$ cat config.mk
export PLATFORM = asap7
export DESIGN_NAME = shift_issue_stage_flat
export DESIGN_NICKNAME = d
export VERILOG_FILES = /design/src/rtl/alu_shift_pkg.sv /design/src/rtl/shift_issue_stage_if.sv /design/src/rtl/skid_buf_2.sv /design/src/rtl/shift_issue_stage.sv /design/src/flat_wrapper.sv
export SDC_FILE = /design/constraint.sdc
export NUM_CORES = 1
export LEC_CHECK = 0
export BUFFER_PORTS_ARGS = -buffer_cell BUFx2_ASAP7_75t_R
export CAP_MARGIN = 10
export CORE_MARGIN = 1
export CORE_UTILIZATION = 50
export CORNER = BC
export CTS_CLUSTER_DIAMETER = 30
export DETAILED_ROUTE_END_ITERATION = 6
export MAX_ROUTING_LAYER = M5
export PLACE_DENSITY = 0.89
export REMOVE_ABC_BUFFERS = 1
export SLEW_MARGIN = 20
export SYNTH_ARGS = -nofsm -noshare
export SYNTH_HDL_FRONTEND = slang
export SYNTH_SLANG_ARGS = --single-unit
$ cat constraint.sdc
# times in ps, capacitances in fF
create_clock -name clk -period 438 [get_ports clk]
set_input_delay 65.7 -clock clk [delete_from_list [all_inputs] [get_ports clk]]
set_output_delay 65.7 -clock clk [all_outputs]
set_load 1 [all_outputs]
$ cat src/rtl/alu_shift_pkg.sv
// rtl/alu_shift_pkg.sv - shared types and decode for the shifter issue stage
// Op codes, shifter control encodings, the decoded entry and the op decoder.
package alu_shift_pkg;

  localparam int WIDTH   = 32;
  localparam int SHAMT_W = $clog2(WIDTH);
  localparam int TAG_W   = 4;
  localparam int CNT_W   = 16;

  typedef enum logic [2:0] {
    OP_SLL = 3'b000,
    OP_SRL = 3'b001,
    OP_SRA = 3'b010
  } op_e;

  typedef enum logic [1:0] {
    SH_LEFT = 2'b01,
    SH_SRA  = 2'b10,
    SH_SRL  = 2'b11
  } shift_e;

  typedef struct packed {
    shift_e               shift;
    logic [WIDTH-1:0]     data;
    logic [SHAMT_W-1:0]   shamt;
    logic [TAG_W-1:0]     tag;
    logic                 illegal;
  } entry_t;

  localparam entry_t ENTRY_RST = '{
    shift:   SH_SRL,
    data:    '0,
    shamt:   '0,
    tag:     '0,
    illegal: 1'b0
  };

  // Illegal ops become a logical right shift by zero so the shifter passes rs1 through.
  function automatic entry_t decode_op(
    input logic [2:0]         op,
    input logic [WIDTH-1:0]   rs1,
    input logic [WIDTH-1:0]   rs2,
    input logic [SHAMT_W-1:0] imm,
    input logic               use_imm,
    input logic [TAG_W-1:0]   tag
  );
    entry_t e;
    e.data    = rs1;
    e.tag     = tag;
    e.illegal = 1'b0;
    e.shamt   = use_imm ? imm : rs2[SHAMT_W-1:0];
    case (op)
      OP_SLL:  e.shift = SH_LEFT;
      OP_SRL:  e.shift = SH_SRL;
      OP_SRA:  e.shift = SH_SRA;
      default: begin
        e.shift   = SH_SRL;
        e.shamt   = '0;
        e.illegal = 1'b1;
      end
    endcase
    return e;
  endfunction

endpackage

$ cat src/rtl/shift_issue_stage_if.sv
// rtl/shift_issue_stage_if.sv - request and shifter-operand handshake bundle
// master drives requests and consumes operands; slave is the issue stage.
interface shift_issue_stage_if;
  import alu_shift_pkg::*;

  logic                 in_valid;
  logic                 in_ready;
  logic [2:0]           in_op;
  logic [WIDTH-1:0]     in_rs1;
  logic [WIDTH-1:0]     in_rs2;
  logic [SHAMT_W-1:0]   in_imm;
  logic                 in_use_imm;
  logic [TAG_W-1:0]     in_tag;

  logic                 out_valid;
  logic                 out_ready;
  logic [1:0]           out_shift;
  logic [WIDTH-1:0]     out_data;
  logic [SHAMT_W-1:0]   out_shamt;
  logic [TAG_W-1:0]     out_tag;
  logic                 out_illegal;

  modport master (
    output in_valid, in_op, in_rs1, in_rs2, in_imm, in_use_imm, in_tag, out_ready,
    input  in_ready, out_valid, out_shift, out_data, out_shamt, out_tag, out_illegal
  );

  modport slave (
    input  in_valid, in_op, in_rs1, in_rs2, in_imm, in_use_imm, in_tag, out_ready,
    output in_ready, out_valid, out_shift, out_data, out_shamt, out_tag, out_illegal
  );

endinterface

$ cat src/rtl/skid_buf_2.sv
// rtl/skid_buf_2.sv - two-entry valid/ready skid buffer with registered ready
// MAIN drives the output and only changes on load, so a stalled output is stable.
module skid_buf_2 #(
  parameter int           W        = 8,
  parameter logic [W-1:0] RST_DATA = '0
) (
  input  logic         clk_i,
  input  logic         rst_i,
  input  logic         flush_i,
  input  logic         s_valid_i,
  output logic         s_ready_o,
  input  logic [W-1:0] s_data_i,
  output logic         m_valid_o,
  input  logic         m_ready_i,
  output logic [W-1:0] m_data_o
);

  logic         main_v_q, main_v_d;
  logic         skid_v_q, skid_v_d;
  logic [W-1:0] main_q, main_d;
  logic [W-1:0] skid_q, skid_d;
  logic         accept, xfer;

  assign s_ready_o = !skid_v_q;
  assign m_valid_o = main_v_q;
  assign m_data_o  = main_q;
  assign accept    = s_valid_i && !skid_v_q && !flush_i;
  assign xfer      = main_v_q && m_ready_i;

  always_comb begin
    main_v_d = main_v_q;
    skid_v_d = skid_v_q;
    main_d   = main_q;
    skid_d   = skid_q;
    if (flush_i) begin
      main_v_d = 1'b0;
      skid_v_d = 1'b0;
    end else if (!main_v_q || xfer) begin
      // MAIN is free this cycle: an older skid entry always wins over a new request.
      if (skid_v_q) begin
        main_v_d = 1'b1;
        main_d   = skid_q;
        skid_v_d = 1'b0;
      end else if (accept) begin
        main_v_d = 1'b1;
        main_d   = s_data_i;
      end else begin
        main_v_d = 1'b0;
      end
    end else if (accept) begin
      skid_v_d = 1'b1;
      skid_d   = s_data_i;
    end
  end

  always_ff @(posedge clk_i) begin
    if (rst_i) begin
      main_v_q <= 1'b0;
      skid_v_q <= 1'b0;
      main_q   <= RST_DATA;
      skid_q   <= RST_DATA;
    end else begin
      main_v_q <= main_v_d;
      skid_v_q <= skid_v_d;
      main_q   <= main_d;
      skid_q   <= skid_d;
    end
  end

endmodule

$ cat src/rtl/shift_issue_stage.sv
// rtl/shift_issue_stage.sv - registered issue stage feeding the 32-bit shifter
// Decodes requests at accept, buffers them in a 2-entry skid and counts transfers.
module shift_issue_stage
  import alu_shift_pkg::*;
(
  input  logic                   clk,
  input  logic                   rst,
  input  logic                   flush,
  shift_issue_stage_if.slave     bus,
  output logic [CNT_W-1:0]       issued_cnt
);

  entry_t             in_entry;
  entry_t             main_entry;
  logic               main_valid;
  logic               xfer;
  logic [CNT_W-1:0]   cnt_q, cnt_d;

  assign in_entry = decode_op(bus.in_op, bus.in_rs1, bus.in_rs2,
                              bus.in_imm, bus.in_use_imm, bus.in_tag);

  skid_buf_2 #(
    .W        ($bits(entry_t)),
    .RST_DATA (ENTRY_RST)
  ) u_skid (
    .clk_i     (clk),
    .rst_i     (rst),
    .flush_i   (flush),
    .s_valid_i (bus.in_valid),
    .s_ready_o (bus.in_ready),
    .s_data_i  (in_entry),
    .m_valid_o (main_valid),
    .m_ready_i (bus.out_ready),
    .m_data_o  (main_entry)
  );

  assign bus.out_valid   = main_valid;
  assign bus.out_shift   = main_entry.shift;
  assign bus.out_data    = main_entry.data;
  assign bus.out_shamt   = main_entry.shamt;
  assign bus.out_tag     = main_entry.tag;
  assign bus.out_illegal = main_entry.illegal;

  // A transfer in a flush cycle still completes, so the count ignores flush.
  assign xfer = main_valid && bus.out_ready;

  always_comb begin
    cnt_d = cnt_q;
    if (xfer) begin
      cnt_d = cnt_q + 1'b1;
    end
  end

  always_ff @(posedge clk) begin
    if (rst) begin
      cnt_q <= '0;
    end else begin
      cnt_q <= cnt_d;
    end
  end

  assign issued_cnt = cnt_q;

endmodule

$ cat src/flat_wrapper.sv
// flat-port wrapper written by rule: the top's interface ports become plain ports
module shift_issue_stage_flat import alu_shift_pkg::*;
  (clk, rst, flush, issued_cnt, bus_in_valid, bus_in_op, bus_in_rs1, bus_in_rs2, bus_in_imm, bus_in_use_imm, bus_in_tag, bus_out_ready, bus_in_ready, bus_out_valid, bus_out_shift, bus_out_data, bus_out_shamt, bus_out_tag, bus_out_illegal);
  shift_issue_stage_if bus_i ();
  input  logic clk;
  input  logic rst;
  input  logic flush;
  output logic [CNT_W-1:0] issued_cnt;
  input wire logic [$bits(bus_i.in_valid)-1:0] bus_in_valid;
  input wire logic [$bits(bus_i.in_op)-1:0] bus_in_op;
  input wire logic [$bits(bus_i.in_rs1)-1:0] bus_in_rs1;
  input wire logic [$bits(bus_i.in_rs2)-1:0] bus_in_rs2;
  input wire logic [$bits(bus_i.in_imm)-1:0] bus_in_imm;
  input wire logic [$bits(bus_i.in_use_imm)-1:0] bus_in_use_imm;
  input wire logic [$bits(bus_i.in_tag)-1:0] bus_in_tag;
  input wire logic [$bits(bus_i.out_ready)-1:0] bus_out_ready;
  output wire logic [$bits(bus_i.in_ready)-1:0] bus_in_ready;
  output wire logic [$bits(bus_i.out_valid)-1:0] bus_out_valid;
  output wire logic [$bits(bus_i.out_shift)-1:0] bus_out_shift;
  output wire logic [$bits(bus_i.out_data)-1:0] bus_out_data;
  output wire logic [$bits(bus_i.out_shamt)-1:0] bus_out_shamt;
  output wire logic [$bits(bus_i.out_tag)-1:0] bus_out_tag;
  output wire logic [$bits(bus_i.out_illegal)-1:0] bus_out_illegal;
  assign bus_i.in_valid = bus_in_valid;
  assign bus_i.in_op = bus_in_op;
  assign bus_i.in_rs1 = bus_in_rs1;
  assign bus_i.in_rs2 = bus_in_rs2;
  assign bus_i.in_imm = bus_in_imm;
  assign bus_i.in_use_imm = bus_in_use_imm;
  assign bus_i.in_tag = bus_in_tag;
  assign bus_i.out_ready = bus_out_ready;
  assign bus_in_ready = bus_i.in_ready;
  assign bus_out_valid = bus_i.out_valid;
  assign bus_out_shift = bus_i.out_shift;
  assign bus_out_data = bus_i.out_data;
  assign bus_out_shamt = bus_i.out_shamt;
  assign bus_out_tag = bus_i.out_tag;
  assign bus_out_illegal = bus_i.out_illegal;
  shift_issue_stage u_core (.clk(clk), .rst(rst), .flush(flush), .bus(bus_i), .issued_cnt(issued_cnt));
endmodule
$ cat asap7_excerpts/config.mk
# Excerpt of asap7/config.mk
# The design's config.mk overrides what is set with ?=.
export DONT_USE_CELLS          = *x1p*_ASAP7* *xp*_ASAP7*
export DONT_USE_CELLS          += SDF* ICG*
export PLACE_DENSITY ?= 0.60
export MIN_ROUTING_LAYER       ?= M2
export MIN_CLK_ROUTING_LAYER   ?= M4
export MAX_ROUTING_LAYER       ?= M7
$ cat asap7_excerpts/tech.lef
# Excerpt of asap7/lef/asap7_tech_1x_201209.lef
LAYER M2
  TYPE ROUTING ;
  DIRECTION HORIZONTAL ;
  WIDTH 0.018 ;
  PITCH 0.045 0.036 ;
END M2
LAYER M3
  TYPE ROUTING ;
  DIRECTION VERTICAL ;
  PITCH 0.036 ;
  WIDTH 0.018 ;
END M3
LAYER M4
  TYPE ROUTING ;
  DIRECTION HORIZONTAL ;
  PITCH 0.048 ;
  WIDTH 0.024 ;
END M4
LAYER M5
  TYPE ROUTING ;
  DIRECTION VERTICAL ;
  PITCH 0.048 ;
  WIDTH 0.024 ;
END M5
LAYER M6
  TYPE ROUTING ;
  DIRECTION HORIZONTAL ;
  PITCH 0.064 ;
  WIDTH 0.032 ;
END M6
LAYER M7
  TYPE ROUTING ;
  DIRECTION VERTICAL ;
  PITCH 0.064 ;
  WIDTH 0.032 ;
  TYPE ROUTING ;
  DIRECTION VERTICAL ;
END M7
# Excerpt of asap7/lef/asap7sc7p5t_28_R_1x_220121a.lef
SITE asap7sc7p5t
  CLASS CORE ;
  SIZE 0.054 BY 0.270 ;
END asap7sc7p5t
$ cat asap7_excerpts/setRC.tcl
# Excerpt of asap7/setRC.tcl
# Resistance in kohm and capacitance in fF, per um of wire. Final timing uses extracted values instead.
set_layer_rc -layer M2 -resistance 4.62311E-02 -capacitance 1.84542E-01
set_layer_rc -layer M3 -resistance 3.63251E-02 -capacitance 1.53955E-01
set_layer_rc -layer M4 -resistance 2.03083E-02 -capacitance 1.89434E-01
set_layer_rc -layer M5 -resistance 1.93005E-02 -capacitance 1.71593E-01
set_layer_rc -layer M6 -resistance 1.18619E-02 -capacitance 1.76146E-01
set_layer_rc -layer M7 -resistance 1.25311E-02 -capacitance 1.47030E-01
set_wire_rc -signal -resistance 3.23151E-02 -capacitance 1.73323E-01
set_wire_rc -clock -resistance 5.13971E-02 -capacitance 1.44549E-01
$ cat asap7_excerpts/cells.lib
/* An excerpt, not the whole library; the values are those that the flow read. It holds, for a
   selection of cell families, the type with the most total area after synthesis of the first run.
   It also covers part of the worst setup path after synthesis of the first run. Some of that path's
   arcs have their delay table, with only the index points near the path's slews and loads. Where
   several tables fit an arc's edges, the slowest sets its delay; tables that set no delay on this
   path are left out. All files have the units and conditions of the first. Everything else is left
   out. */
/* asap7/lib/NLDM/asap7sc7p5t_AO_RVT_FF_nldm_211120.lib.gz */
library (asap7sc7p5t_AO_RVT_FF_nldm_211120) {
  delay_model : table_lookup;
  capacitive_load_unit (1,ff);
  leakage_power_unit : "1pW";
  time_unit : "1ps";
  voltage_unit : "1V";
  input_threshold_pct_fall : 50;
  input_threshold_pct_rise : 50;
  nom_temperature : 0;
  nom_voltage : 0.77;
  output_threshold_pct_fall : 50;
  output_threshold_pct_rise : 50;
  slew_lower_threshold_pct_fall : 10;
  slew_lower_threshold_pct_rise : 10;
  slew_upper_threshold_pct_fall : 90;
  slew_upper_threshold_pct_rise : 90;
  operating_conditions (PVT_0P77V_0C) {
    process : 1;
    temperature : 0;
    voltage : 0.77;
  }
  cell (AOI211x1_ASAP7_75t_R) {
    area : 0.17496;
    leakage_power () {
      value : 49.4074;
    }
    pin (Y) {
      direction : output;
      function : "(!A1 * !B * !C) + (!A2 * !B * !C)";
      max_capacitance : 46.08;
    }
    pin (A1) {
      direction : input;
      capacitance : 0.91577;
    }
    pin (A2) {
      direction : input;
      capacitance : 0.997;
    }
    pin (B) {
      direction : input;
      capacitance : 0.975073;
    }
    pin (C) {
      direction : input;
      capacitance : 1.05968;
    }
  }
}
/* asap7/lib/NLDM/asap7sc7p5t_INVBUF_RVT_FF_nldm_220122.lib.gz */
library (asap7sc7p5t_INVBUF_RVT_FF_nldm_211120) {
  lu_table_template (delay_template_7x7_x1) {
    variable_1 : input_net_transition;
    variable_2 : total_output_net_capacitance;
  }
  cell (BUFx3_ASAP7_75t_R) {
    area : 0.08748;
    pin (Y) {
      direction : output;
      function : "A";
      max_capacitance : 92.16;
      timing () {
        related_pin : "A";
        timing_sense : positive_unate;
        timing_type : combinational;
        cell_fall (delay_template_7x7_x1) {
          index_1 ("10, 20");
          index_2 ("5.76, 11.52");
          values ( \
            "18.1104, 22.91", \
            "21.196, 26.0084" \
          );
        }
      }
    }
    pin (A) {
      direction : input;
      capacitance : 0.693513;
    }
  }
  cell (INVx1_ASAP7_75t_R) {
    area : 0.04374;
    pin (Y) {
      direction : output;
      function : "!A";
      max_capacitance : 46.08;
      timing () {
        related_pin : "A";
        timing_sense : negative_unate;
        timing_type : combinational;
        cell_fall (delay_template_7x7_x1) {
          index_1 ("5, 10");
          index_2 ("2.88, 5.76");
          values ( \
            "9.72935, 16.3992", \
            "11.3697, 17.9746" \
          );
        }
      }
    }
    pin (A) {
      direction : input;
      capacitance : 0.683716;
    }
  }
}
/* asap7/lib/NLDM/asap7sc7p5t_OA_RVT_FF_nldm_211120.lib.gz */
library (asap7sc7p5t_OA_RVT_FF_nldm_211120) {
  lu_table_template (delay_template_7x7_x1) {
    variable_1 : input_net_transition;
    variable_2 : total_output_net_capacitance;
  }
  cell (OA211x2_ASAP7_75t_R) {
    area : 0.11664;
    leakage_power () {
      value : 109.87;
    }
    pin (Y) {
      direction : output;
      function : "(A1 * B * C) + (A2 * B * C)";
      max_capacitance : 92.16;
      timing () {
        related_pin : "B";
        timing_sense : positive_unate;
        timing_type : combinational;
        when : "(A1 * !A2 * C)";
        cell_rise (delay_template_7x7_x1) {
          index_1 ("5, 10, 20");
          index_2 ("1.44, 2.88");
          values ( \
            "19.9853, 22.859", \
            "21.0047, 23.8775", \
            "23.1398, 26.0131" \
          );
        }
      }
    }
    pin (A1) {
      direction : input;
      capacitance : 0.541166;
    }
    pin (A2) {
      direction : input;
      capacitance : 0.570419;
    }
    pin (B) {
      direction : input;
      capacitance : 0.437017;
    }
    pin (C) {
      direction : input;
      capacitance : 0.447261;
    }
  }
}
/* asap7/lib/NLDM/asap7sc7p5t_SIMPLE_RVT_FF_nldm_211120.lib.gz */
library (asap7sc7p5t_SIMPLE_RVT_FF_nldm_250407) {
  lu_table_template (delay_template_7x7) {
    variable_1 : input_net_transition;
    variable_2 : total_output_net_capacitance;
  }
  cell (NAND2x1_ASAP7_75t_R) {
    area : 0.08748;
    cell_leakage_power : 73.0228;
    leakage_power () {
      value : 73.0228;
    }
    pin (Y) {
      direction : output;
      function : "(!A) + (!B)";
      max_capacitance : 46.08;
      timing () {
        related_pin : "B";
        timing_sense : negative_unate;
        timing_type : combinational;
        cell_rise (delay_template_7x7) {
          index_1 ("10, 20, 40");
          index_2 ("0.72, 1.44");
          values ( \
            "7.80387, 9.91639", \
            "10.0462, 12.84", \
            "13.3297, 16.99" \
          );
        }
      }
    }
    pin (A) {
      direction : input;
      capacitance : 1.07898;
    }
    pin (B) {
      direction : input;
      capacitance : 1.08055;
    }
  }
  cell (OR5x1_ASAP7_75t_R) {
    area : 0.11664;
    pin (Y) {
      direction : output;
      function : "(A) + (B) + (C) + (D) + (E)";
      max_capacitance : 46.08;
      timing () {
        related_pin : "D";
        timing_sense : positive_unate;
        timing_type : combinational;
        cell_fall (delay_template_7x7) {
          index_1 ("10, 20, 40");
          index_2 ("0.72, 1.44");
          values ( \
            "31.9488, 35.1254", \
            "33.6021, 36.7786", \
            "36.3921, 39.5975" \
          );
        }
      }
    }
    pin (A) {
      direction : input;
      capacitance : 0.56734;
    }
    pin (B) {
      direction : input;
      capacitance : 0.522478;
    }
    pin (C) {
      direction : input;
      capacitance : 0.520474;
    }
    pin (D) {
      direction : input;
      capacitance : 0.52088;
    }
    pin (E) {
      direction : input;
      capacitance : 0.561649;
    }
  }
}
/* asap7/lib/NLDM/asap7sc7p5t_SEQ_RVT_FF_nldm_220123.lib */
library (asap7sc7p5t_SEQ_RVT_FF_nldm_220123) {
  cell (DFFHQNx1_ASAP7_75t_R) {
    area : 0.2916;
    leakage_power () {
      value : 150.698;
    }
    pin (QN) {
      direction : output;
      function : "IQN";
      max_capacitance : 46.08;
    }
    pin (CLK) {
      direction : input;
      capacitance : 0.52201;
    }
    pin (D) {
      direction : input;
      capacitance : 0.62135;
    }
    ff (IQN,IQNN) {
      clocked_on : "CLK";
      next_state : "!D";
    }
  }
}
## Cells and area after synthesis of the first run, for the excerpt's cell types

Cells by type:

| cell | count | area of all instances (um^2) |
|---|---|---|
| DFFHQNx1 | 106 | 30.910 |
| OA211x2 | 82 | 9.564 |
| AOI211x1 | 43 | 7.523 |
| NAND2x1 | 83 | 7.261 |
| INVx1 | 77 | 3.368 |
| BUFx3 | 10 | 0.875 |
| OR5x1 | 2 | 0.233 |
| types not in the excerpt (22) | 125 | 12.801 |
| all cells | 528 | 72.536 |

## Worst setup path after synthesis of the first run, arc by arc

No wires, ideal clock.

- Kind: input to register
- Input arrival: 65.7 ps

Arcs:

| cell | pins | edges | slew at the input (ps) | load (fF) | cell delay (ps) | output arrival (ps) |
|---|---|---|---|---|---|---|
| INVx1 | A -> Y | rise -> fall | 0.0 | 3.09 | 8.6 | 74.3 |
| OR5x1 | D -> Y | fall -> fall | 15.9 | 1.27 | 35.3 | 109.6 |
| BUFx3 | A -> Y | fall -> fall | 14.5 | 8.67 | 21.9 | 131.6 |
| BUFx6f | A -> Y | fall -> fall | 17.5 | 10.81 | 19.7 | 151.3 |
| NAND2x1 | B -> Y | fall -> rise | 12.8 | 0.44 | 7.5 | 158.8 |
| OA211x2 | B -> Y | rise -> rise | 10.9 | 0.62 | 19.6 | 178.3 |

- Arrival: 178.3 ps
- Data required time: 422.8 ps
- Slack: 244.5 ps

==> impl_metrics.py, run 1 <==
metrics = {
    "global_route": {
        "track_usage_pct": 11.9,
        "grt_start_max_net_pins": 84,
        "grt_pass1_wl_um": 2360,
        "grt.overflow.total": 0,
        "first_global_vias": 5094,
    },
    "drt": {
        "wirelength_um": 1460,
        "drc": 0,
        "drtPass1Iterations": 4,
        "postRouteAntennaNets": 0,
        "route.m4.wl_um": 136,
        "m3WireLength_um": 705,
        "wl_m2_um": 550,
        "wire_per_inst_um": 2.04,
        "via_per_inst": 7.18,
        "first_iter_violations": 116,
        "vias": 5130,
    },
    "floorplanning": {
        "row_count": 44,
        "io_pins": 144,
        "fp.coreArea_um2": 142,
        "start_util_pct": 50.9,
        "die_x_um": 14.0,
        "die_h_um": 14.0,
        "die_area_um2": 197,
    },
    "setup_path": {
        "worstPathRequired_ps": 372,
        "cp_cell_sequence": "BUFx3 > BUFx2",
        "cp_slowest_cell": "DFFHQNx2",
        "critPathCaptureType": "output pin",
        "crit_fanout": 50,
        "critPathArrivalTime_ps": 262,
        "r2r_start": "u_core.u_skid.skid_v_q",
        "worstSetupPathType": "reg -> out",
        "cp-start-kind": "flip-flop",
        "slowest_delay_ps": 88,
        "crit_path_start": "u_core.u_skid.skid_v_q",
    },
    "timing": {
        "timing.fmax_ghz": 3.05,
        "setup_violations": 0,
        "tightestPinTransition_ps": 141,
        "period_minus_slack_ps": 328,
        "finalCritPeriodShare_pct": 74.8,
        "finalSetupTns_ps": 0,
        "slew_violations": 0,
        "relSlewSlack_pct": 56.0,
        "rsz0062_at_grt": "no",
        "skew_ps": 3.48,
        "fin_ws_ps": 110,
        "final_hold_viol_count": 0,
    },
    "min_path": {
        "hold_start": "bus_in_rs1[10]",
        "min_path_type": "in -> reg",
    },
    "synth": {
        "ys_types": 29,
        "syn_area_um2": 72.5,
        "synth_area_per_cell_um2": 0.137,
        "async_flop_share_pct": 0,
        "yosys_warnings": 1,
        "synth_seq_cells": 106,
        "syn_inst": 528,
        "netlist_top_cells_area": "DFFHQNx1, OA211x2, AOI211x1",
        "synth-main-ff-cell": "DFFHQNx1",
        "ys_top_cells_by_count": "DFFHQNx1, NAND2x1, OA211x2, INVx1, AOI211x1",
        "yosysMostFrequentCell": "DFFHQNx1",
        "synth_top_area_share_pct": 42.6,
        "synth.yosys.seq_area_share_pct": 42.6,
        "yosysTopAreaCell": "DFFHQNx1",
    },
    "place": {
        "numPortBuffers": 116,
        "dp_hpwl_um": 999,
        "placed_cells": 698,
        "preCtsSetupSlack_ps": 161,
        "place_congestion": 0.590,
    },
    "finish": {
        "utilization_pct": 58.5,
        "fin_nets": 703,
        "antenna_cells": 0,
        "fin_cells": 714,
        "layout-drive-gt1-share_pct": 40.9,
        "fill_cells": 688,
        "syn2layout_area_growth_pct": 14.9,
    },
    "run": {
        "cap_violations": 0,
    },
    "clocking": {
        "cts_buffer_depth": 2,
        "holdBufCountCts": 0,
        "cts.sinks": 106,
        "clk_latency_ps": 50,
        "cts-resized-gates": 0,
        "cts_root_buf": "BUFx4",
        "htree_levels": 3,
        "postCtsSetupBuffers": 0,
        "clkTransAtPathRegs_ps": 22,
        "numCtsBuffers": 9,
        "cts_tree": "built",
    },
    "power_and_ir_drop": {
        "sequentialPowerShare_pct": 52.5,
        "clockPowerShare_pct": 35.9,
        "pwr-share-comb_pct": 11.6,
        "p_sw_share_pct": 23.5,
        "power.internal_uw": 566,
        "powerDensity_mw_per_mm2": 8880,
        "switching_power_uw": 174,
        "total_power_uw": 740,
        "ir_drop_mv": 3.13,
        "p_leak_uw": 0.0470,
    },
    "status": {
        "status": "complete, no violations",
    },
}
[layout make-up]
| class | count | area (um2) | share of cell area (%) |
|---|---|---|---|
| clock buffers | 15 | 2.36 | 2.83 |
| clock inverters | 1 | 0.0729 | 0.0875 |
| inverters | 78 | 3.43 | 4.11 |
| multi-input cells | 302 | 34.7 | 41.7 |
| flip-flops and latches | 106 | 30.9 | 37.1 |
| well taps | 88 | 2.57 | 3.08 |
| repair buffers | 124 | 9.27 | 11.1 |
[routing by layer]
metal	track usage, %	vias to the layer above	share of wire, %
M1	-	2021	-
M4	3.32	71	9.3
M6	-	0	0
M7	-	-	0
M3	18.4	306	48
M5	3.04	0	4.3
M2	20.0	2732	38
[state kept, by name, indices dropped and copies added (netlist names)]
register                 flops
u_core.u_skid.m_data_o      44
u_core.u_skid.skid_q        44
u_core.issued_cnt           16
u_core.u_skid.m_valid_o      1
u_core.u_skid.skid_v_q       1
[worst max-delay path, delay by kind of cell (launching register included)]
| family | cells | cell delay (ps) |
|---|---|---|
| buf+inv | 2 | 92 |
| flops | 1 | 88 |
[power groups by stage]
stage	sequential, uW	clock [uW]	combinational (uW)
detailed placement	403	0	85.9
global route	389	277	90.7
floorplan	402	0	48.7
finish	388	266	85.9
CTS	389	268	86.4
global placement	403	0	84.6
[per-stage QoR]
stage	hold slack [ps]	cell area, um2
after CTS	33.3	83.3
after detailed placement	39.6	80.9
after floorplan	38.1	69.0
after global placement	39.5	80.9
after global routing	31.5	83.3
final	35.0	83.3
[path summary, 6_finish.rpt]
| kind | cells past startpoint | to | slack, ps |
|---|---|---|---|
| worst max-delay path | 2 | bus_in_ready | 110 |
| worst max register to register | 5 | u_core.u_skid.skid_q[1] | 157 |
| worst min register to register | 1 | u_core.u_skid.skid_q[5] | 40 |
| worst min-delay path | 2 | u_core.u_skid.skid_q[20] | 35 |
[logic make-up after synthesis]
| group | count (synthesis) | share of synthesized area [%] |
|---|---|---|
| flip-flops | 106 | 42.6 |
| AND/OR/NAND/NOR | 137 | 17.1 |
| buffers and inverters | 120 | 9.55 |
| AO/OA/AOI/OAI | 164 | 30.5 |
| XOR/XNOR | 1 | 0.221 |
[placed cells by master (no fill, tap or decap), types with 2 or more instances in the layout]
cell type / Yosys / routed
BUFx2: 28 / 117
DFFHQNx1: 106 / 105
NAND2x1: 83 / 83
OA211x2: 82 / 82
INVx1: 77 / 77
AOI211x1: 43 / 43
OA21x2: 17 / 17
OR3x1: 13 / 13
AND3x1: 10 / 10
AO21x1: 9 / 9
BUFx4: 0 / 9
OR4x1: 8 / 8
NOR2x1: 7 / 7
BUFx3: 10 / 6
AOI221x1: 5 / 5
BUFx12: 0 / 4
AND2x2: 3 / 3
OR2x2: 3 / 3
AND4x1: 3 / 3
AO31x2: 3 / 3
OR4x2: 2 / 2
OA31x2: 2 / 2
AND5x1: 2 / 2
BUFx6f: 4 / 2
Note: power is estimated with default switching activity, not from simulation.
==> run 2, diff against run 1 <==
--- a/config.mk
+++ b/config.mk
@@ -5,15 +5,16 @@
 export SDC_FILE = /design/constraint.sdc
 export NUM_CORES = 1
 export LEC_CHECK = 0
+export ABC_AREA = 1
 export BUFFER_PORTS_ARGS = -buffer_cell BUFx2_ASAP7_75t_R
 export CAP_MARGIN = 10
 export CORE_MARGIN = 1
-export CORE_UTILIZATION = 50
+export CORE_UTILIZATION = 49
 export CORNER = BC
 export CTS_CLUSTER_DIAMETER = 30
 export DETAILED_ROUTE_END_ITERATION = 6
 export MAX_ROUTING_LAYER = M5
-export PLACE_DENSITY = 0.89
+export PLACE_DENSITY = 0.9
 export REMOVE_ABC_BUFFERS = 1
 export SLEW_MARGIN = 20
 export SYNTH_ARGS = -nofsm -noshare
==> constraint.sdc (replaced) <==
# times in ps, capacitances in fF
create_clock -name clk -period 290 [get_ports clk]
set_input_delay 43.5 -clock clk [delete_from_list [all_inputs] [get_ports clk]]
set_output_delay 43.5 -clock clk [all_outputs]
set_load 1 [all_outputs]
==> impl_metrics.py, run 2 <==
metrics = {
    "status": {
        "status": "complete, no violations",
    },
    "power_and_ir_drop": {
        "p_leak_uw": 0.0495,
        "pwr-share-comb_pct": 13.3,
        "sequentialPowerShare_pct": 53.6,
        "powerDensity_mw_per_mm2": 12800,
        "power.internal_uw": 786,
        "p_sw_share_pct": 26.8,
        "clockPowerShare_pct": 33.1,
        "ir_drop_mv": 3.76,
        "switching_power_uw": 288,
    },
    "synth": {
        "yosysTopAreaCell": "DFFHQNx1",
        "synth_seq_cells": 106,
        "yosysMostFrequentCell": "DFFHQNx1",
        "yosys_warnings": 1,
        "async_flop_share_pct": 0,
        "syn_area_um2": 73.8,
        "synth_area_per_cell_um2": 0.128,
        "synth.yosys.seq_area_share_pct": 41.9,
        "syn_inst": 579,
        "ys_top_cells_by_count": "DFFHQNx1, OA21x2, INVx1, NOR2x1, AO21x1",
        "synth_top_area_share_pct": 41.9,
        "netlist_top_cells_area": "DFFHQNx1, OA21x2, NOR2x1",
        "synth-main-ff-cell": "DFFHQNx1",
        "ys_types": 26,
    },
    "global_route": {
        "grt_start_max_net_pins": 81,
        "grt.overflow.total": 0,
        "track_usage_pct": 10.9,
        "grt_pass1_wl_um": 2270,
        "first_global_vias": 5028,
    },
    "setup_path": {
        "critPathArrivalTime_ps": 219,
        "crit_fanout": 57,
        "cp-start-kind": "flip-flop",
        "worstSetupPathType": "reg -> out",
        "r2r_start": "u_core.u_skid.skid_v_q",
        "critPathCaptureType": "output pin",
        "cpLargestDelayFamily": "buffers and inverters",
        "cp_slowest_cell": "DFFHQNx2",
        "worstPathRequired_ps": 247,
        "critPathBufInv": 2,
        "crit_path_start": "u_core.u_skid.skid_v_q",
        "r2r_slack_ps": 66,
        "slowest_delay_ps": 58,
        "cp_cell_sequence": "BUFx3 > BUFx2",
    },
    "timing": {
        "fin_ws_ps": 28.0,
        "skew_ps": 3.77,
        "setup_violations": 0,
        "slew_violations": 0,
        "rsz0062_at_grt": "no",
        "finalCritPeriodShare_pct": 90.3,
        "timing.fmax_ghz": 3.82,
        "relSlewSlack_pct": 41.9,
        "final_hold_viol_count": 0,
        "tightestPinTransition_ps": 186,
        "period_minus_slack_ps": 262,
    },
    "min_path": {
        "hold_start": "bus_in_op[1]",
        "min_path_type": "in -> reg",
    },
    "clocking": {
        "cts.sinks": 106,
        "cts_tree": "built",
        "clk_latency_ps": 51,
        "clkTransAtPathRegs_ps": 25,
        "cts_root_buf": "BUFx4",
        "htree_levels": 3,
        "cts_buffer_depth": 2,
        "holdBufCountCts": 0,
        "numCtsBuffers": 9,
        "postCtsSetupBuffers": 0,
        "cts-resized-gates": 0,
    },
    "finish": {
        "fin_cells": 768,
        "final_common_cell": "BUFx2",
        "layout-drive-gt1-share_pct": 43.2,
        "antenna_cells": 0,
        "syn2layout_area_growth_pct": 13.5,
        "final_area_um2": 83.8,
        "fin_nets": 755,
        "final_cell_mix": "BUFx2, DFFHQNx1, OA21x2",
    },
    "place": {
        "placed_area_um2": 81.6,
        "preCtsSetupSlack_ps": 69.5,
        "placed_cells": 752,
        "numPortBuffers": 116,
        "dp_hpwl_um": 958,
        "place_congestion": 0.594,
    },
    "floorplanning": {
        "start_util_pct": 49.8,
        "fp.coreArea_um2": 148,
        "io_pins": 144,
        "die_area_um2": 204,
        "row_count": 45,
        "die_x_um": 14.3,
        "die_h_um": 14.3,
    },
    "drt": {
        "vias": 5167,
        "drtPass1Iterations": 3,
        "drc": 0,
        "wirelength_um": 1380,
        "first_iter_violations": 97,
        "via_per_inst": 6.73,
        "postRouteAntennaNets": 0,
        "wire_per_inst_um": 1.79,
    },
    "run": {
        "cap_violations": 0,
    },
}
## run 2: cell count changes in the layout (fill, tap and decap cells not counted), moves of 8 or more
cell,previous run,this run
AO21x1,9,58
AOI211x1,43,1
AOI21x1,1,14
INVx1,77,65
NAND2x1,83,57
NOR2x1,7,62
OA211x2,82,40
OA21x2,17,88
OAI21x1,1,13
OR3x1,13,0
OR4x1,8,0
## run 2: cell type report
cell class,count,area [um2]
clock buffer,10,1.36
clock inverter,6,0.875
timing repair buffer,122,8.98
tap,90,2.62
fill,696,64.4
multi-input combinational,362,35.7
sequential,106,30.9
inverter,72,3.40
## run 2: logic make-up (layout without fill, tap and decap cells)
group / Yosys count / in the layout / share of synthesized area (%)
and+or+nand+nor: 146 / 146 / 18.2
AOI/OAI and AO/OA: 216 / 216 / 30.1
DFF: 106 / 106 / 41.9
buffers and inverters: 111 / 210 / 9.81
## run 2: worst register-to-register path, stage by stage (launching register included)
cell,delay [ps]
DFFHQNx2,57
BUFx3,47
NOR2x1,71
AO21x1,20
OA21x2,17
OA21x2,12
## run 2: power by group through the flow
stage               logic (uW)  registers (uW)  clock network [uW]
finish                     143             576                 355
global route               149             577                 375
CTS                        143             576                 358
detailed placement         143             598                   0
global placement           140             598                   0
floorplan                 99.7             598                   0
## run 2: stage by stage
stage / TNS [ps] / power (uW) / hold slack [ps] / util, %
2_1_floorplan: -11742 / 698 / 38.2 / -
6_report: 0 / 1070 / 8.47 / 56.5
4_1_cts: 0 / 1080 / 7.27 / 56.5
5_1_grt: 0 / 1100 / 5.32 / 56.5
3_5_place_dp: 0 / 741 / 44.0 / 55.0
3_3_place_gp: 0 / 738 / 43.6 / 55.0
## run 2: path summary, 6_finish.rpt
check,end,cells past startpoint
worst max-delay path,bus_in_ready,2
worst max register to register,u_core.u_skid.m_data_o[16],5
worst min-delay path,u_core.u_skid.skid_q[42],3
worst min register to register,u_core.issued_cnt[10],1
## run 2: routing by layer
metal	routed length, um	global-route usage (%)
M2	534	18.0
M5	63	3.73
M4	100	2.10
M6	0	-
M3	679	16.8
M7	0	-
==> run 3, diff against run 2 <==
--- a/config.mk
+++ b/config.mk
@@ -6,16 +6,18 @@
 export NUM_CORES = 1
 export LEC_CHECK = 0
 export ABC_AREA = 1
-export BUFFER_PORTS_ARGS = -buffer_cell BUFx2_ASAP7_75t_R
+export BUFFER_PORTS_ARGS = -buffer_cell BUFx4_ASAP7_75t_R
 export CAP_MARGIN = 10
 export CORE_MARGIN = 1
 export CORE_UTILIZATION = 49
 export CORNER = BC
 export CTS_CLUSTER_DIAMETER = 30
 export DETAILED_ROUTE_END_ITERATION = 6
+export GPL_TIMING_DRIVEN = 0
 export MAX_ROUTING_LAYER = M5
 export PLACE_DENSITY = 0.9
 export REMOVE_ABC_BUFFERS = 1
+export SKIP_LAST_GASP = 1
 export SLEW_MARGIN = 20
 export SYNTH_ARGS = -nofsm -noshare
 export SYNTH_HDL_FRONTEND = slang
==> impl_metrics.py, run 3 (synthesis gave the netlist of run 2 again) <==
metrics = {
    "status": {
        "status": "complete, no violations",
    },
    "finish": {
        "fin_nets": 754,
        "fin_cells": 767,
        "syn2layout_area_growth_pct": 19.1,
        "layout-drive-gt1-share_pct": 43.1,
        "final_common_cell": "BUFx4",
        "fill_cells": 734,
        "final_cell_mix": "BUFx4, DFFHQNx1, OA21x2",
        "final_area_um2": 88.0,
        "antenna_cells": 0,
        "utilization_pct": 59.3,
    },
    "drt": {
        "m3WireLength_um": 717,
        "postRouteAntennaNets": 0,
        "top_layer": "M5",
        "drc": 0,
        "wirelength_um": 1420,
        "wl_m2_um": 543,
        "first_iter_violations": 133,
        "drtPass1Iterations": 4,
        "via_per_inst": 6.69,
        "route.m4.wl_um": 95,
        "vias": 5133,
        "wire_per_inst_um": 1.85,
    },
    "clocking": {
        "cts_tree": "built",
        "holdBufCountCts": 0,
        "htree_levels": 3,
        "numCtsBuffers": 9,
        "cts.sinks": 106,
        "clkTransAtPathRegs_ps": 23,
        "cts_buffer_depth": 2,
        "cts_root_buf": "BUFx4",
        "clk_latency_ps": 50,
    },
    "place": {
        "preCtsSetupSlack_ps": -49.0,
        "numPortBuffers": 116,
        "dp_hpwl_um": 994,
        "placed_area_um2": 85.8,
        "placed_cells": 750,
        "place_congestion": 0.578,
    },
    "floorplanning": {
        "die_x_um": 14.3,
        "fp.coreArea_um2": 148,
        "start_util_pct": 49.8,
        "die_area_um2": 204,
        "row_count": 45,
        "die_h_um": 14.3,
        "io_pins": 144,
    },
    "power_and_ir_drop": {
        "switching_power_uw": 258,
        "clockPowerShare_pct": 31.5,
        "sequentialPowerShare_pct": 53.2,
        "p_sw_share_pct": 23.8,
        "pwr-share-comb_pct": 15.3,
        "powerDensity_mw_per_mm2": 12300,
        "power.internal_uw": 825,
        "ir_drop_mv": 3.75,
        "p_leak_uw": 0.0554,
    },
    "setup_path": {
        "cp_slowest_cell": "DFFHQNx3",
        "slowest_delay_ps": 76,
        "critPathArrivalTime_ps": 324,
        "cp-start-kind": "flip-flop",
        "worstPathRequired_ps": 332,
        "critPathBufInv": 2,
        "worstSetupPathType": "reg -> reg",
        "cp_common_cell": "OA21x2",
        "crit_fanout": 48,
        "critPathCaptureType": "flip-flop",
        "cpLargestDelayFamily": "flip-flops",
        "cp_cell_sequence": "INVx4 > OA21x2 > NAND2x2 > INVx8 > OA21x2 > OA21x2",
    },
    "timing": {
        "tightestPinTransition_ps": 237,
        "fin_ws_ps": 8.42,
        "timing.fmax_ghz": 3.55,
        "slew_violations": 0,
        "final_hold_viol_count": 0,
        "skew_ps": 3.24,
        "rsz0062_at_grt": "no",
        "period_minus_slack_ps": 282,
        "finalCritPeriodShare_pct": 97.1,
        "setup_violations": 0,
        "relSlewSlack_pct": 26.0,
    },
    "global_route": {
        "track_usage_pct": 11.0,
        "grt.overflow.total": 0,
        "grt_start_max_net_pins": 81,
        "grt_pass1_wl_um": 2300,
        "first_global_vias": 4975,
    },
    "min_path": {
        "min_path_type": "in -> reg",
    },
    "run": {
        "cap_violations": 0,
    },
}
## run 3: changes by cell type in the layout (fill, tap and decap cells not counted), sizes merged
cell | before | now
BUF | 132 | 134
INV | 77 | 75
CKINVDC | 1 | 0
## run 3: what timing repair did
action / in CTS / in global routing
endpoints found under the setup margin: 43 / 7
pin swaps: 0 / 0
setup buffers: 0 / 1
resized for setup: 5 / 0
## run 3: cell type report
type                    instances  area (um2)  area share, %
well taps                      90        2.62           2.98
flip-flops and latches        106        30.9           35.2
multi-input cells             362        35.7           40.6
clock buffers                  13        1.74           1.97
clock inverters                 3       0.219          0.249
inverters                      72        3.48           3.96
repair buffers                121        13.3           15.1
## run 3: stage by stage
stage	hold slack, ps	TNS [ps]	total power [uW]
after detailed placement	44.0	-1548	764
final	13.7	0	1080
after CTS	12.0	0	1090
after global routing	10.5	0	1110
after floorplan	38.2	-11742	698
after global placement	43.6	-17761	769
## run 3: final timing paths
path / slack (ps) / end / cells after the start / start
max reg2reg: 8 / u_core.u_skid.m_data_o[6] / 6 / u_core.u_skid.skid_v_q
max: 8 / u_core.u_skid.m_data_o[6] / 6 / u_core.u_skid.skid_v_q
min reg2reg: 44 / u_core.u_skid.skid_q[0] / 2 / u_core.u_skid.skid_q[0]
min: 14 / u_core.u_skid.skid_q[42] / 3 / bus_in_op[1]
## run 3: power groups by stage
| stage | logic [uW] | clock network [uW] | registers (uW) |
|---|---|---|---|
| floorplan | 99.7 | 0 | 598 |
| global placement | 170 | 0 | 599 |
| detailed placement | 165 | 0 | 598 |
| CTS | 166 | 345 | 576 |
| global route | 172 | 361 | 577 |
| finish | 166 | 342 | 576 |
## run 3: routing by layer
layer | up-vias | global-route usage (%)
M1 | 2082 | -
M2 | 2697 | 17.9
M3 | 271 | 17.7
M4 | 83 | 2.08
M5 | 0 | 3.51
M6 | 0 | -
M7 | - | -
## run 3: tightest hold or removal path, delay by kind of cell
family          cells  cell delay [ps]
compound gates      1               13
buf+inv             1               15
simple gates        1                5
